File: src/rtl/rom_req_arbiter.sv
// Shares one ROM command/response byte-FIFO pair between two requesters, one whole command packet at a time, round-robin.
// Latency: a grant takes one idle cycle and command bytes then pass straight through; each response byte takes 3 cycles, FIFO pop to rsp valid.
// Backpressure: cmd_almost_full stalls the granted requester, and a full tag queue blocks new grants; a held response byte waits for rspN_ready.
module rom_req_arbiter #(
    parameter int CMD_LEN = 8,
    parameter int RSP_LEN = 8,
    parameter int OUTST   = 4
) (
    input  logic       clk,
    input  logic       rst,
    input  logic       req0_valid,
    input  logic [7:0] req0_data,
    output logic       req0_ready,
    input  logic       req1_valid,
    input  logic [7:0] req1_data,
    output logic       req1_ready,
    output logic       rsp0_valid,
    output logic [7:0] rsp0_data,
    input  logic       rsp0_ready,
    output logic       rsp1_valid,
    output logic [7:0] rsp1_data,
    input  logic       rsp1_ready,
    input  logic       cmd_almost_full,
    output logic       cmd_wr_en,
    output logic [7:0] cmd_dout,
    input  logic       res_almost_empty,
    output logic       res_rd_en,
    input  logic [7:0] res_din
);

    localparam int CW = $clog2(CMD_LEN + 1);
    localparam int RW = $clog2(RSP_LEN + 1);
    localparam int PW = $clog2(OUTST);

    typedef enum logic {C_IDLE, C_BUSY} cmd_state_t;
    typedef enum logic [1:0] {R_IDLE, R_WAIT, R_HOLD} rsp_state_t;

    cmd_state_t cmd_state, cmd_state_nxt;
    rsp_state_t rsp_state, rsp_state_nxt;

    logic          gnt;
    logic          rr;
    logic [CW-1:0] byte_cnt;
    logic          grant;
    logic          grant_sel;
    logic          last_byte;

    logic [OUTST-1:0] tq_mem;
    logic [PW-1:0]    tq_wr;
    logic [PW-1:0]    tq_rd;
    logic [PW:0]      tq_cnt;
    logic             tq_full;
    logic             tq_empty;
    logic             tq_head;
    logic             tq_pop;

    logic [RW-1:0] rsp_cnt;
    logic [7:0]    hold_dat;
    logic          rsp_accept;

    assign tq_full  = (tq_cnt == (PW+1)'(OUTST));
    assign tq_empty = (tq_cnt == '0);
    assign tq_head  = tq_mem[tq_rd];

    // rr names the preferred requester; the other one wins only when the preferred one is idle
    assign grant_sel = rr ? req1_valid : !req0_valid;
    assign grant     = (cmd_state == C_IDLE) && !tq_full && (req0_valid || req1_valid);
    assign last_byte = cmd_wr_en && (byte_cnt == CW'(CMD_LEN - 1));

    always_ff @(posedge clk or posedge rst) begin
        if (rst) cmd_state <= C_IDLE;
        else     cmd_state <= cmd_state_nxt;
    end

    always_comb begin
        cmd_state_nxt = cmd_state;
        case (cmd_state)
            C_IDLE:  if (grant) cmd_state_nxt = C_BUSY;
            C_BUSY:  if (last_byte) cmd_state_nxt = C_IDLE;
            default: cmd_state_nxt = C_IDLE;
        endcase
    end

    always_comb begin
        req0_ready = 1'b0;
        req1_ready = 1'b0;
        cmd_wr_en  = 1'b0;
        cmd_dout   = 8'h00;
        if (cmd_state == C_BUSY) begin
            req0_ready = !gnt && !cmd_almost_full;
            req1_ready = gnt && !cmd_almost_full;
            cmd_wr_en  = (gnt ? req1_valid : req0_valid) && !cmd_almost_full;
            if (cmd_wr_en) cmd_dout = gnt ? req1_data : req0_data;
        end
    end

    always_ff @(posedge clk or posedge rst) begin
        if (rst) begin
            gnt      <= 1'b0;
            rr       <= 1'b0;
            byte_cnt <= '0;
        end else if (grant) begin
            gnt      <= grant_sel;
            byte_cnt <= '0;
        end else if (cmd_wr_en) begin
            byte_cnt <= byte_cnt + CW'(1);
            if (last_byte) rr <= !gnt;
        end
    end

    // Tag queue: one entry per granted packet, popped after its last response byte
    always_ff @(posedge clk or posedge rst) begin
        if (rst) begin
            tq_mem <= '0;
            tq_wr  <= '0;
            tq_rd  <= '0;
            tq_cnt <= '0;
        end else begin
            if (grant) begin
                tq_mem[tq_wr] <= grant_sel;
                tq_wr         <= tq_wr + PW'(1);
            end
            if (tq_pop) tq_rd <= tq_rd + PW'(1);
            if (grant && !tq_pop)      tq_cnt <= tq_cnt + (PW+1)'(1);
            else if (!grant && tq_pop) tq_cnt <= tq_cnt - (PW+1)'(1);
        end
    end

    assign rsp_accept = (rsp_state == R_HOLD) && (tq_head ? rsp1_ready : rsp0_ready);
    assign tq_pop     = rsp_accept && (rsp_cnt == RW'(RSP_LEN - 1));

    always_ff @(posedge clk or posedge rst) begin
        if (rst) rsp_state <= R_IDLE;
        else     rsp_state <= rsp_state_nxt;
    end

    always_comb begin
        rsp_state_nxt = rsp_state;
        case (rsp_state)
            R_IDLE:  if (!tq_empty && !res_almost_empty) rsp_state_nxt = R_WAIT;
            R_WAIT:  rsp_state_nxt = R_HOLD;
            R_HOLD:  if (rsp_accept) rsp_state_nxt = R_IDLE;
            default: rsp_state_nxt = R_IDLE;
        endcase
    end

    always_comb begin
        res_rd_en  = (rsp_state == R_IDLE) && !tq_empty && !res_almost_empty;
        rsp0_valid = (rsp_state == R_HOLD) && !tq_head;
        rsp1_valid = (rsp_state == R_HOLD) && tq_head;
        rsp0_data  = hold_dat;
        rsp1_data  = hold_dat;
    end

    always_ff @(posedge clk or posedge rst) begin
        if (rst) begin
            hold_dat <= 8'h00;
            rsp_cnt  <= '0;
        end else begin
            if (rsp_state == R_WAIT) hold_dat <= res_din;
            if (tq_pop)          rsp_cnt <= '0;
            else if (rsp_accept) rsp_cnt <= rsp_cnt + RW'(1);
        end
    end

endmodule

File: config.mk
export PLATFORM = asap7
export DESIGN_NAME = rom_req_arbiter
export DESIGN_NICKNAME = d
export VERILOG_FILES = /design/src/rtl/rom_req_arbiter.sv
export SDC_FILE = /design/constraint.sdc
export NUM_CORES = 1
export LEC_CHECK = 0
export CAP_MARGIN = 20
export CORE_MARGIN = 2.5
export CORE_UTILIZATION = 46
export CORNER = WC
export DETAILED_ROUTE_END_ITERATION = 8
export DONT_BUFFER_PORTS = 1
export PLACE_DENSITY = 0.61
export SLEW_MARGIN = 5
export SYNTH_ARGS = -nofsm -noshare
export SYNTH_HDL_FRONTEND = slang
export SYNTH_SLANG_ARGS = --single-unit
File: constraint.sdc
# times in ps, capacitances in fF
create_clock -name clk -period 605 [get_ports clk]
set_input_delay 60.5 -clock clk [delete_from_list [all_inputs] [get_ports clk]]
set_output_delay 60.5 -clock clk [all_outputs]
set_load 5 [all_outputs]
File: asap7_excerpts/config.mk
# From asap7/config.mk (excerpt)
# A value set with ?= is a default, which the design's own settings replace.
export DONT_USE_CELLS          = *x1p*_ASAP7* *xp*_ASAP7*
export DONT_USE_CELLS          += SDF* ICG*
export MIN_ROUTING_LAYER       ?= M2
export MIN_CLK_ROUTING_LAYER   ?= M4
export MAX_ROUTING_LAYER       ?= M7
File: asap7_excerpts/tech.lef
# From asap7/lef/asap7_tech_1x_201209.lef (excerpt)
LAYER M1
  TYPE ROUTING ;
  DIRECTION VERTICAL ;
  PITCH 0.036 ;
  WIDTH 0.018 ;
END M1
LAYER M2
  TYPE ROUTING ;
  DIRECTION HORIZONTAL ;
  WIDTH 0.018 ;
  PITCH 0.045 0.036 ;
END M2
LAYER M3
  TYPE ROUTING ;
  DIRECTION VERTICAL ;
  PITCH 0.036 ;
  WIDTH 0.018 ;
END M3
LAYER M4
  TYPE ROUTING ;
  DIRECTION HORIZONTAL ;
  PITCH 0.048 ;
  WIDTH 0.024 ;
END M4
LAYER M5
  TYPE ROUTING ;
  DIRECTION VERTICAL ;
  PITCH 0.048 ;
  WIDTH 0.024 ;
END M5
LAYER M6
  TYPE ROUTING ;
  DIRECTION HORIZONTAL ;
  PITCH 0.064 ;
  WIDTH 0.032 ;
END M6
LAYER M7
  TYPE ROUTING ;
  DIRECTION VERTICAL ;
  PITCH 0.064 ;
  WIDTH 0.032 ;
  TYPE ROUTING ;
  DIRECTION VERTICAL ;
END M7
# From asap7/lef/asap7sc7p5t_28_R_1x_220121a.lef (excerpt)
SITE asap7sc7p5t
  CLASS CORE ;
  SIZE 0.054 BY 0.270 ;
END asap7sc7p5t
File: asap7_excerpts/setRC.tcl
# From asap7/setRC.tcl (excerpt)
# Resistance in kohm and capacitance in fF, per um of wire. Final timing uses extracted values instead.
set_layer_rc -layer M2 -resistance 4.62311E-02 -capacitance 1.84542E-01
set_layer_rc -layer M3 -resistance 3.63251E-02 -capacitance 1.53955E-01
set_layer_rc -layer M4 -resistance 2.03083E-02 -capacitance 1.89434E-01
set_layer_rc -layer M5 -resistance 1.93005E-02 -capacitance 1.71593E-01
set_layer_rc -layer M6 -resistance 1.18619E-02 -capacitance 1.76146E-01
set_layer_rc -layer M7 -resistance 1.25311E-02 -capacitance 1.47030E-01
set_wire_rc -signal -resistance 3.23151E-02 -capacitance 1.73323E-01
set_wire_rc -clock -resistance 5.13971E-02 -capacitance 1.44549E-01
File: asap7_excerpts/cells.lib
/* Parts of the Liberty data used for synthesis and timing (excerpt, values as in the source). It
   holds, for a selection of cell families, the type with the most instances after synthesis of the
   first run. It also covers part of the worst setup path after synthesis of the first run. Delay
   tables are given for some arcs of that path, cut to the rows and columns near its slews and
   loads. Of an arc's conditions, only those that set its delay on the path are kept. Further tables
   are examples, with their first few index points only. Units and nominal conditions, the same in
   each file, are given once. Other cells, attributes and tables are omitted. */
/* asap7/lib/NLDM/asap7sc7p5t_AO_RVT_SS_nldm_211120.lib.gz */
library (asap7sc7p5t_AO_RVT_SS_nldm_211120) {
  delay_model : table_lookup;
  capacitive_load_unit (1,ff);
  leakage_power_unit : "1pW";
  time_unit : "1ps";
  voltage_unit : "1V";
  nom_temperature : 100;
  nom_voltage : 0.63;
  operating_conditions (PVT_0P63V_100C) {
    process : 1;
    temperature : 100;
    voltage : 0.63;
  }
  lu_table_template (delay_template_7x7_x1) {
    variable_1 : input_net_transition;
    variable_2 : total_output_net_capacitance;
  }
  cell (AO211x2_ASAP7_75t_R) {
    area : 0.23328;
    pin (Y) {
      direction : output;
      function : "(A1 * A2) + (B) + (C)";
      timing () {
        related_pin : "C";
        timing_sense : positive_unate;
        timing_type : combinational;
        when : "(A1 * !A2 * !B)";
        cell_rise (delay_template_7x7_x1) {
          index_1 ("40, 80");
          index_2 ("1.44, 2.88, 5.76");
          values ( \
            "42.7297, 48.4014, 58.3731", \
            "54.8279, 60.7239, 70.8862" \
          );
        }
      }
    }
    pin (A1) {
      direction : input;
      capacitance : 0.843544;
      rise_capacitance : 0.834482;
      fall_capacitance : 0.843544;
    }
    pin (A2) {
      direction : input;
      capacitance : 0.793978;
      rise_capacitance : 0.789468;
      fall_capacitance : 0.793978;
    }
    pin (B) {
      direction : input;
      capacitance : 0.768002;
      rise_capacitance : 0.759513;
      fall_capacitance : 0.768002;
    }
    pin (C) {
      direction : input;
      capacitance : 0.807729;
      rise_capacitance : 0.807729;
      fall_capacitance : 0.805662;
    }
  }
}
/* asap7/lib/NLDM/asap7sc7p5t_INVBUF_RVT_SS_nldm_220122.lib.gz */
library (asap7sc7p5t_INVBUF_RVT_SS_nldm_211120) {
  lu_table_template (delay_template_7x7_x1) {
    variable_1 : input_net_transition;
    variable_2 : total_output_net_capacitance;
  }
  cell (INVx1_ASAP7_75t_R) {
    area : 0.04374;
    leakage_power () {
      value : 707.158;
    }
    pin (Y) {
      direction : output;
      function : "!A";
      timing () {
        related_pin : "A";
        timing_sense : negative_unate;
        timing_type : combinational;
        cell_rise (delay_template_7x7_x1) {
          index_1 ("40, 80");
          index_2 ("1.44, 2.88");
          values ( \
            "26.8262, 36.9058", \
            "36.0015, 49.924" \
          );
        }
      }
    }
    pin (A) {
      direction : input;
      capacitance : 0.578766;
      rise_capacitance : 0.578766;
      fall_capacitance : 0.578112;
    }
  }
}
/* asap7/lib/NLDM/asap7sc7p5t_OA_RVT_SS_nldm_211120.lib.gz */
library (asap7sc7p5t_OA_RVT_SS_nldm_211120) {
  cell (OA21x2_ASAP7_75t_R) {
    area : 0.10206;
    leakage_power () {
      value : 2495.68;
    }
    pin (Y) {
      direction : output;
      function : "(A1 * B) + (A2 * B)";
    }
    pin (A1) {
      direction : input;
      capacitance : 0.513005;
      rise_capacitance : 0.508331;
      fall_capacitance : 0.513005;
    }
    pin (A2) {
      direction : input;
      capacitance : 0.542924;
      rise_capacitance : 0.542924;
      fall_capacitance : 0.542145;
    }
    pin (B) {
      direction : input;
      capacitance : 0.531608;
      rise_capacitance : 0.531608;
      fall_capacitance : 0.525547;
    }
  }
}
/* asap7/lib/NLDM/asap7sc7p5t_SEQ_RVT_SS_nldm_220123.lib */
library (asap7sc7p5t_SEQ_RVT_SS_nldm_220123) {
  lu_table_template (delay_template_7x7) {
    variable_1 : input_net_transition;
    variable_2 : total_output_net_capacitance;
  }
  power_lut_template (passive_power_template_7x1) {
    variable_1 : input_transition_time;
  }
  cell (DFFASRHQNx1_ASAP7_75t_R) {
    area : 0.37908;
    leakage_power () {
      value : 4004.39;
    }
    pin (QN) {
      direction : output;
      function : "IQN";
      timing () {
        related_pin : "CLK";
        timing_sense : non_unate;
        timing_type : rising_edge;
        cell_fall (delay_template_7x7) {
          index_1 ("5, 10, 20");
          index_2 ("1.44, 2.88, 5.76, 11.52");
          values ( \
            "89.6984, 103.894, 124.444, 157.11", \
            "91.5516, 105.75, 126.286, 158.988", \
            "95.2297, 109.433, 129.978, 162.66" \
          );
        }
      }
    }
    pin (CLK) {
      direction : input;
      capacitance : 0.433982;
      rise_capacitance : 0.433982;
      fall_capacitance : 0.433396;
      internal_power () {
        when : "(!D * !RESETN * !SETN * !QN)";
        rise_power (passive_power_template_7x1) {
          index_1 ("5, 10");
          values ( \
            "0.212268, 0.210696" \
          );
        }
      }
    }
    pin (D) {
      direction : input;
      capacitance : 0.527811;
      rise_capacitance : 0.527811;
      fall_capacitance : 0.521693;
    }
    pin (RESETN) {
      direction : input;
      capacitance : 0.704025;
      rise_capacitance : 0.704025;
      fall_capacitance : 0.701066;
    }
    pin (SETN) {
      direction : input;
      capacitance : 1.02641;
      rise_capacitance : 1.02641;
      fall_capacitance : 1.0259;
    }
    ff (IQN,IQNN) {
      clear : "!SETN";
      clocked_on : "CLK";
      next_state : "!D";
      preset : "!RESETN";
    }
  }
}
/* asap7/lib/NLDM/asap7sc7p5t_SIMPLE_RVT_SS_nldm_211120.lib.gz */
library (asap7sc7p5t_SIMPLE_RVT_SS_nldm_211120) {
  lu_table_template (delay_template_7x7_x1) {
    variable_1 : input_net_transition;
    variable_2 : total_output_net_capacitance;
  }
  power_lut_template (power_template_7x7_x1) {
    variable_1 : input_transition_time;
    variable_2 : total_output_net_capacitance;
  }
  cell (AND2x2_ASAP7_75t_R) {
    area : 0.08748;
    leakage_power () {
      value : 2258.46;
    }
    pin (Y) {
      direction : output;
      function : "(A * B)";
      internal_power () {
        related_pin : "B";
        rise_power (power_template_7x7_x1) {
          index_1 ("5, 10, 20");
          index_2 ("1.44, 2.88");
          values ( \
            "0.138848, 0.144898", \
            "0.13715, 0.142799", \
            "0.133599, 0.138831" \
          );
        }
      }
    }
    pin (A) {
      direction : input;
      capacitance : 0.447496;
      rise_capacitance : 0.447496;
      fall_capacitance : 0.437154;
    }
    pin (B) {
      direction : input;
      capacitance : 0.490388;
      rise_capacitance : 0.489888;
      fall_capacitance : 0.490388;
    }
  }
  cell (AND4x1_ASAP7_75t_R) {
    area : 0.10206;
    pin (Y) {
      direction : output;
      function : "(A * B * C * D)";
      timing () {
        related_pin : "D";
        timing_sense : positive_unate;
        timing_type : combinational;
        cell_rise (delay_template_7x7_x1) {
          index_1 ("10, 20, 40");
          index_2 ("0.72, 1.44, 2.88, 5.76");
          values ( \
            "44.5257, 51.027, 62.0362, 81.602", \
            "46.4281, 52.9465, 63.9305, 83.499", \
            "49.7909, 56.275, 67.2258, 86.797" \
          );
        }
      }
    }
    pin (A) {
      direction : input;
      capacitance : 0.553061;
      rise_capacitance : 0.552403;
      fall_capacitance : 0.553061;
    }
    pin (B) {
      direction : input;
      capacitance : 0.510941;
      rise_capacitance : 0.510941;
      fall_capacitance : 0.502132;
    }
    pin (C) {
      direction : input;
      capacitance : 0.507309;
      rise_capacitance : 0.507309;
      fall_capacitance : 0.496968;
    }
    pin (D) {
      direction : input;
      capacitance : 0.526481;
      rise_capacitance : 0.526481;
      fall_capacitance : 0.514802;
    }
  }
  cell (OR2x2_ASAP7_75t_R) {
    area : 0.08748;
    pin (Y) {
      direction : output;
      function : "(A) + (B)";
      timing () {
        related_pin : "B";
        timing_sense : positive_unate;
        timing_type : combinational;
        cell_rise (delay_template_7x7_x1) {
          index_1 ("20, 40");
          index_2 ("1.44, 2.88, 5.76");
          values ( \
            "30.8943, 36.2329, 45.9611", \
            "37.8395, 43.1584, 52.8576" \
          );
        }
      }
    }
    pin (A) {
      direction : input;
      capacitance : 0.473034;
      rise_capacitance : 0.464643;
      fall_capacitance : 0.473034;
    }
    pin (B) {
      direction : input;
      capacitance : 0.486821;
      rise_capacitance : 0.486821;
      fall_capacitance : 0.485815;
    }
  }
}
=== The excerpt's cells in the synthesized netlist of the first run ===
{| class="wikitable"
|+ Cells by type
! cell type !! count !! area (µm²)
|-
| DFFASRHQNx1 || 32 || 12.131
|-
| AND2x2 || 25 || 2.187
|-
| INVx1 || 24 || 1.050
|-
| OA21x2 || 21 || 2.143
|-
| OR2x2 || 4 || 0.350
|-
| AO211x2 || 2 || 0.467
|-
| AND4x1 || 2 || 0.204
|-
| other types (20) || 92 || 9.215
|-
| all cells || 202 || 27.746
|}

=== Slew, load and delay along the worst setup path after synthesis of the first run ===
No wires, ideal clock.

* Path type: reg-to-reg
* Launch clock arrival: 0.0 ps

{| class="wikitable"
|+ Arc by arc
! cell type !! arc !! edges !! input slew (ps) !! fanout !! load (fF) !! arc delay (ps) !! output arrival (ps)
|-
| DFFASRHQNx1 || CLK to QN || rise to fall || 0.0 || 4 || 3.19 || 104.2 || 104.2
|-
| INVx1 || A to Y || fall to rise || 63.0 || 3 || 2.16 || 38.2 || 142.5
|-
| AO211x2 || C to Y || rise to rise || 46.8 || 3 || 1.53 || 45.1 || 187.6
|-
| AND4x1 || D to Y || rise to rise || 22.1 || 3 || 1.90 || 56.8 || 244.4
|-
| OR2x2 || B to Y || rise to rise || 39.2 || 6 || 3.72 || 45.7 || 290.2
|-
| AO22x1 || B2 to Y || rise to rise || 32.9 || 1 || 1.40 || 43.8 || 334.0
|-
| XNOR2x1 || B to Y || rise to rise || 29.1 || 1 || 0.53 || 33.0 || 367.0
|}

* Data arrival time: 367.0 ps
* Data required time: 564.8 ps
* Setup slack: 197.8 ps

==> reports/metrics.yaml, run 1 <==
fin_skew_ps: 7.99
syn_inst: 202
wl_um: 583
avgViaCountPerCell: 6.37
wl_m2_um: 198
yosys_warnings: 1
power.leakage_nw: 282
p_int_uw: 173
drt_pre_antenna_iters: 4
grt_usage_pct: 4.35
syn_avg_cell_area_um2: 0.137
setup_slack_ps: 92.6
ys_seq_area_share_pct: 43.7
cap_violations: 0
clkTransAtPathRegs_ps: 50
synth_cell_types: 27
fmax_mhz: 1950
drive_gt1_share_pct: 33.5
r2r-start: "rsp_state[0]"
synth_common_cells: "DFFASRHQNx1 (32), AND2x2 (25), INVx1 (24)"
ir_worst_vdd_mv: 1.67
cts_hold_buffers: 1
core_um2: 58.4
syn_to_final_growth_pct: 11.3
grt_max_degree: 33
worstPathRequired_ps: 545
finalHoldViolations: 5
wl_m3_um: 252
power.clock.fraction_pct: 12.7
post-synth-top-count-cell: "DFFASRHQNx1"
status: "finished, violations left"
cts_tree: "done"
slowest_delay_ps: 158
crit_slowest_cell: "DFFASRHQNx1"
synth_top_cell_area_share_pct: 43.7
combinationalPowerShare_pct: 50.4
final.setup.tns_ps: 0
place_inst: 277
hpwl_um: 469
overflow: 0
end_kind: "output pin"
drcViolationCount: 0
n_antenna_cell: 0
htree_levels: 2
ys_seq_elements: 32
swShare_pct: 42.4
fin_cells: 286
root_buffer: "BUFx2"
hold_ws_ps: -3.46
io_pins: 62
grt_pass1_vias: 1701
seqPwrFrac_pct: 36.9
hp-class: "primary input to async pin"
vias: 1821
finalSetupViolations: 0
syn_area_um2: 27.7
worstPathCellList: "NAND2x1 > OA21x2 > OR2x2 > INVx2 > AND2x2"
rrSetupSlack_ps: 164
ant_nets: 0
grt_pass1_wl_um: 899
clkLatencyLatePin_ps: 76
fin_crit_sh_pct: 84.7
start_kind: "flop"
die_y_um: 12.8
relSlewSlack_pct: 31.5
async_reset_ff_share_pct: 100
first_iter_violations: 59
r2r-end: "rsp_cnt[2]"
place_congestion: 0.525
chipWidth_um: 12.8
powerDensity_nw_per_um2: 9760
violations: "negative hold slack"
worst-setup-path-type: "flop to output pin"
netSwitchingPower_uw: 128
rr_worst_depth: 5
final_net_count: 261
crit_family: "flip-flops"
rsz0062_at_grt: "false"
dr_wl_m4_um: 63
cp.buffers_inverters: 1
wire_per_inst_um: 2.04
pre_cts_ws_ps: 169
num_rows: 28
start_util_pct: 47.5
cts.sinks: 32
slew_viol_final: 0
cts_resized: 0
worstMarginPinSlew_ps: 219
clock_path_buffers: 2
cp.arrival_ps: 452
cts_buffers: 5
postCtsSetupBuffers: 0
netlist_top_cells_area: "DFFASRHQNx1 (44%), AND2x2 (7.9%), OA21x2 (7.7%)"
synth_ff_type: "DFFASRHQNx1"
die-area_um2: 163
portBuffers: 0
critical_path_peak_fanout: 14
fin_crit_ps: 512
synth_top_cell_by_area: "DFFASRHQNx1"
## registers in the layout, summed over array words and instances, names as in the netlist
signal,flops
rsp0_data,8
byte_cnt,4
rsp_cnt,4
tq_mem,4
tq_cnt,3
rsp_state,2
tq_rd,2
tq_wr,2
cmd_state,1
gnt,1
rr,1
## worst max path at each step
stage,from,to,slack (ps),depth (start not counted)
final,gnt,cmd_dout[1],93,5
after global routing,gnt,cmd_dout[5],65,5
after CTS,gnt,cmd_dout[4],86,5
after detailed placement,gnt,rr,169,6
after global placement,gnt,rr,174,6
after floorplan,tq_rd[0],tq_cnt[1],198,6
## cell type report
| class | instances | area (um2) |
|---|---|---|
| flip-flops and latches | 32 | 12.1 |
| inverters | 27 | 1.24 |
| clock buffers | 8 | 0.948 |
| repair buffers | 1 | 0.0729 |
| well taps | 56 | 1.63 |
| multi-input cells | 130 | 13.5 |
| tie cells | 32 | 1.40 |
| fillers | 317 | 27.5 |
## logic make-up (layout without fill, tap and decap cells)
kind of cell           Yosys count  in the layout  synth area share, %
flip-flops                      32             32                 43.7
other                            1             32                0.158
AO/OA/AOI/OAI                   47             47                 18.8
XOR/XNOR                        11             11                 6.41
AND/OR/NAND/NOR                 72             72                 23.3
buffers and inverters           39             36                 7.57
## layer usage
layer  vias up  part of all wire (%)  GRT usage [%]
M6           0                     0              0
M3         121                    43           7.42
M4          47                    11           2.52
M5           0                    12           3.01
M1         674                     -              -
M7           -                     0              0
M2         979                    34           8.70
## per-stage QoR
| stage | instance area (um2) | util, % | power [mW] |
|---|---|---|---|
| after floorplan | 29.1 | - | 0.258 |
| after global placement | 29.9 | 51.2 | 0.263 |
| after detailed placement | 29.9 | 51.2 | 0.266 |
| after CTS | 30.9 | 52.9 | 0.304 |
| after global routing | 30.9 | 52.9 | 0.314 |
| final | 30.9 | 52.9 | 0.302 |
## cells in the final DEF (no fill, tap or decap), drive strengths merged, types with 2 or more instances in the layout
master	synthesis	routed
AND3	7	7
NAND2	10	10
XNOR2	11	11
AOI211	2	2
OAI21	4	4
TIEHI	1	32
INV	27	27
AOI21	3	3
OR2	4	4
AO21	12	12
OR3	13	13
AND2	26	26
AO211	2	2
AND4	2	2
BUF	12	9
OR4	2	2
OA21	21	21
NOR2	6	6
DFFASRHQN	32	32
## power groups by stage
stage	clock network (mW)	registers, mW	logic [mW]
after floorplan	0	0.105	0.154
after CTS	0.0390	0.111	0.154
after detailed placement	0	0.113	0.153
final	0.0382	0.111	0.152
after global routing	0.0406	0.114	0.160
after global placement	0	0.112	0.151
Power figures use the tool's default switching activity.
==> run 2: changes to the inputs <==
--- a/config.mk
+++ b/config.mk
@@ -11,7 +11,7 @@
 export CORNER = WC
 export DETAILED_ROUTE_END_ITERATION = 8
 export DONT_BUFFER_PORTS = 1
-export PLACE_DENSITY = 0.61
+export PLACE_DENSITY = 0.64
 export SLEW_MARGIN = 5
 export SYNTH_ARGS = -nofsm -noshare
 export SYNTH_HDL_FRONTEND = slang
==> constraint.sdc (replaced) <==
# times in ps, capacitances in fF
create_clock -name clk -period 460 [get_ports clk]
set_input_delay 46 -clock clk [delete_from_list [all_inputs] [get_ports clk]]
set_output_delay 46 -clock clk [all_outputs]
set_load 5 [all_outputs]
==> run 2 against run 1 <==
Largest power group unchanged. Sequential cell count unchanged. Worst setup slack got worse by 70 ps. Utilization increased by 2.1 points. First-iteration DRC count decreased by 47%. The run now ends clean. Sequential share of layout area decreased by 1.5 points.
==> reports/metrics.yaml, run 2 (synthesized netlist as in run 1, its figures left out) <==
status: "finished, final reports clean"
cts_resized: 0
drive_gt1_share_pct: 38.8
grt_usage_pct: 4.09
wire_per_inst_um: 1.82
rrSetupSlack_ps: 34
drcViolationCount: 0
largest_reg_flops: 8
cp.arrival_ps: 392
grt_pass1_vias: 1738
cap_violations: 0
power.leakage_nw: 296
grt_pass1_wl_um: 851
fin_crit_sh_pct: 95.1
syn_to_final_growth_pct: 15.8
fin_cells: 306
worst-setup-path-type: "flop to output pin"
drt_pre_antenna_iters: 3
root_buffer: "BUFx2"
grt_max_degree: 33
io_pins: 62
r2r-start: "tq_rd[1]"
powerDensity_nw_per_um2: 12300
hpwl_um: 445
rsz0062_at_grt: "false"
cts_tree: "done"
seq_area_um2: 12.1
finalHoldViolations: 0
ir_worst_vdd_mv: 2.28
num_rows: 28
start_util_pct: 47.5
clkLatencyLatePin_ps: 77
wl_um: 558
n_fill_cell: 325
clkTransAtPathRegs_ps: 47
die-area_um2: 163
worstPathRequired_ps: 414
place_inst: 286
ant_nets: 0
place_congestion: 0.526
portBuffers: 0
slew_viol_final: 0
finalSetupViolations: 0
chipWidth_um: 12.8
cts_buffers: 5
final_core_util_pct: 55.0
final_cell_mix: "DFFASRHQNx1 (32), TIEHIx1 (32), BUFx2 (27)"
start_kind: "flop"
multi_input_area_um2: 13.5
dr_wl_m4_um: 42
rr_worst_depth: 6
fin_skew_ps: 8.53
overflow: 0
critical_path_peak_fanout: 10
clock_path_buffers: 2
htree_levels: 2
fin_crit_ps: 438
r2r-end: "rsp_cnt[2]"
wl_m2_um: 197
final.setup.tns_ps: 0
relSlewSlack_pct: 31.9
end_kind: "output pin"
avgViaCountPerCell: 6.00
vias: 1837
core_um2: 58.4
worstMarginPinSlew_ps: 218
hp-class: "primary input to async pin"
n_antenna_cell: 0
first_iter_violations: 31
wl_m3_um: 246
fin_total_pwr_uw: 395
final_net_count: 281
fmax_mhz: 2290
die_y_um: 12.8
cts.sinks: 32
==> run 2: worst max path at each step <==
stage	start	endpoint	slack [ps]
after CTS	gnt	cmd_dout[7]	20
after global routing	gnt	cmd_dout[5]	0.9
after global placement	tq_rd[1]	rsp_cnt[2]	49
after detailed placement	tq_rd[1]	rsp_cnt[2]	43
after floorplan	tq_rd[0]	tq_cnt[1]	53
final	cmd_state	cmd_dout[7]	23
==> run 2: final cells by class <==
cell class | count | share of cell area, %
well taps | 56 | 5.08
inverters | 27 | 3.86
clock buffers | 7 | 2.00
tie cells | 32 | 4.36
repair buffers | 21 | 4.77
clock inverters | 1 | 0.227
multi-input cells | 130 | 41.9
flip-flops and latches | 32 | 37.8
==> run 2: timing repair <==
item / in CTS / in global routing
hold endpoints to repair: 38 / 4
setup buffers: 0 / 0
hold buffers: 8 / 4
==> run 2: critical path, cell delays in order, from the launching register on <==
cell,delay (ps)
DFFASRHQNx1,110
OR2x2,51
OR2x2,47
INVx2,46
AND2x2,60
==> run 2: report_power, final <==
group / leakage (nW) / internal [mW] / total, mW / switching (mW)
combinational: 204 / 0.0951 / 0.218 / 0.123
sequential: 81.7 / 0.113 / 0.137 / 0.0242
clock: 11.0 / 0.0181 / 0.0403 / 0.0221
total: 296 / 0.226 / 0.395 / 0.169
==> run 2: layer usage <==
metal / vias up / global-route usage, % / share of wire, %
M1: 715 / - / -
M3: 104 / 7.55 / 44
M2: 965 / 7.68 / 35
M4: 53 / 1.69 / 7.5
M5: 0 / 3.33 / 13
M7: - / 0 / 0
M6: 0 / 0 / 0
==> run 2: stage by stage <==
step	worst slack (ps)	hold WS, ps	area (um2)
detailed placement	43.3	67.3	30.5
floorplan	52.8	65.7	29.1
global route	0.869	11.7	32.1
CTS	19.8	0.0517	31.8
finish	22.5	10.8	32.1
global placement	49.5	67.0	30.5
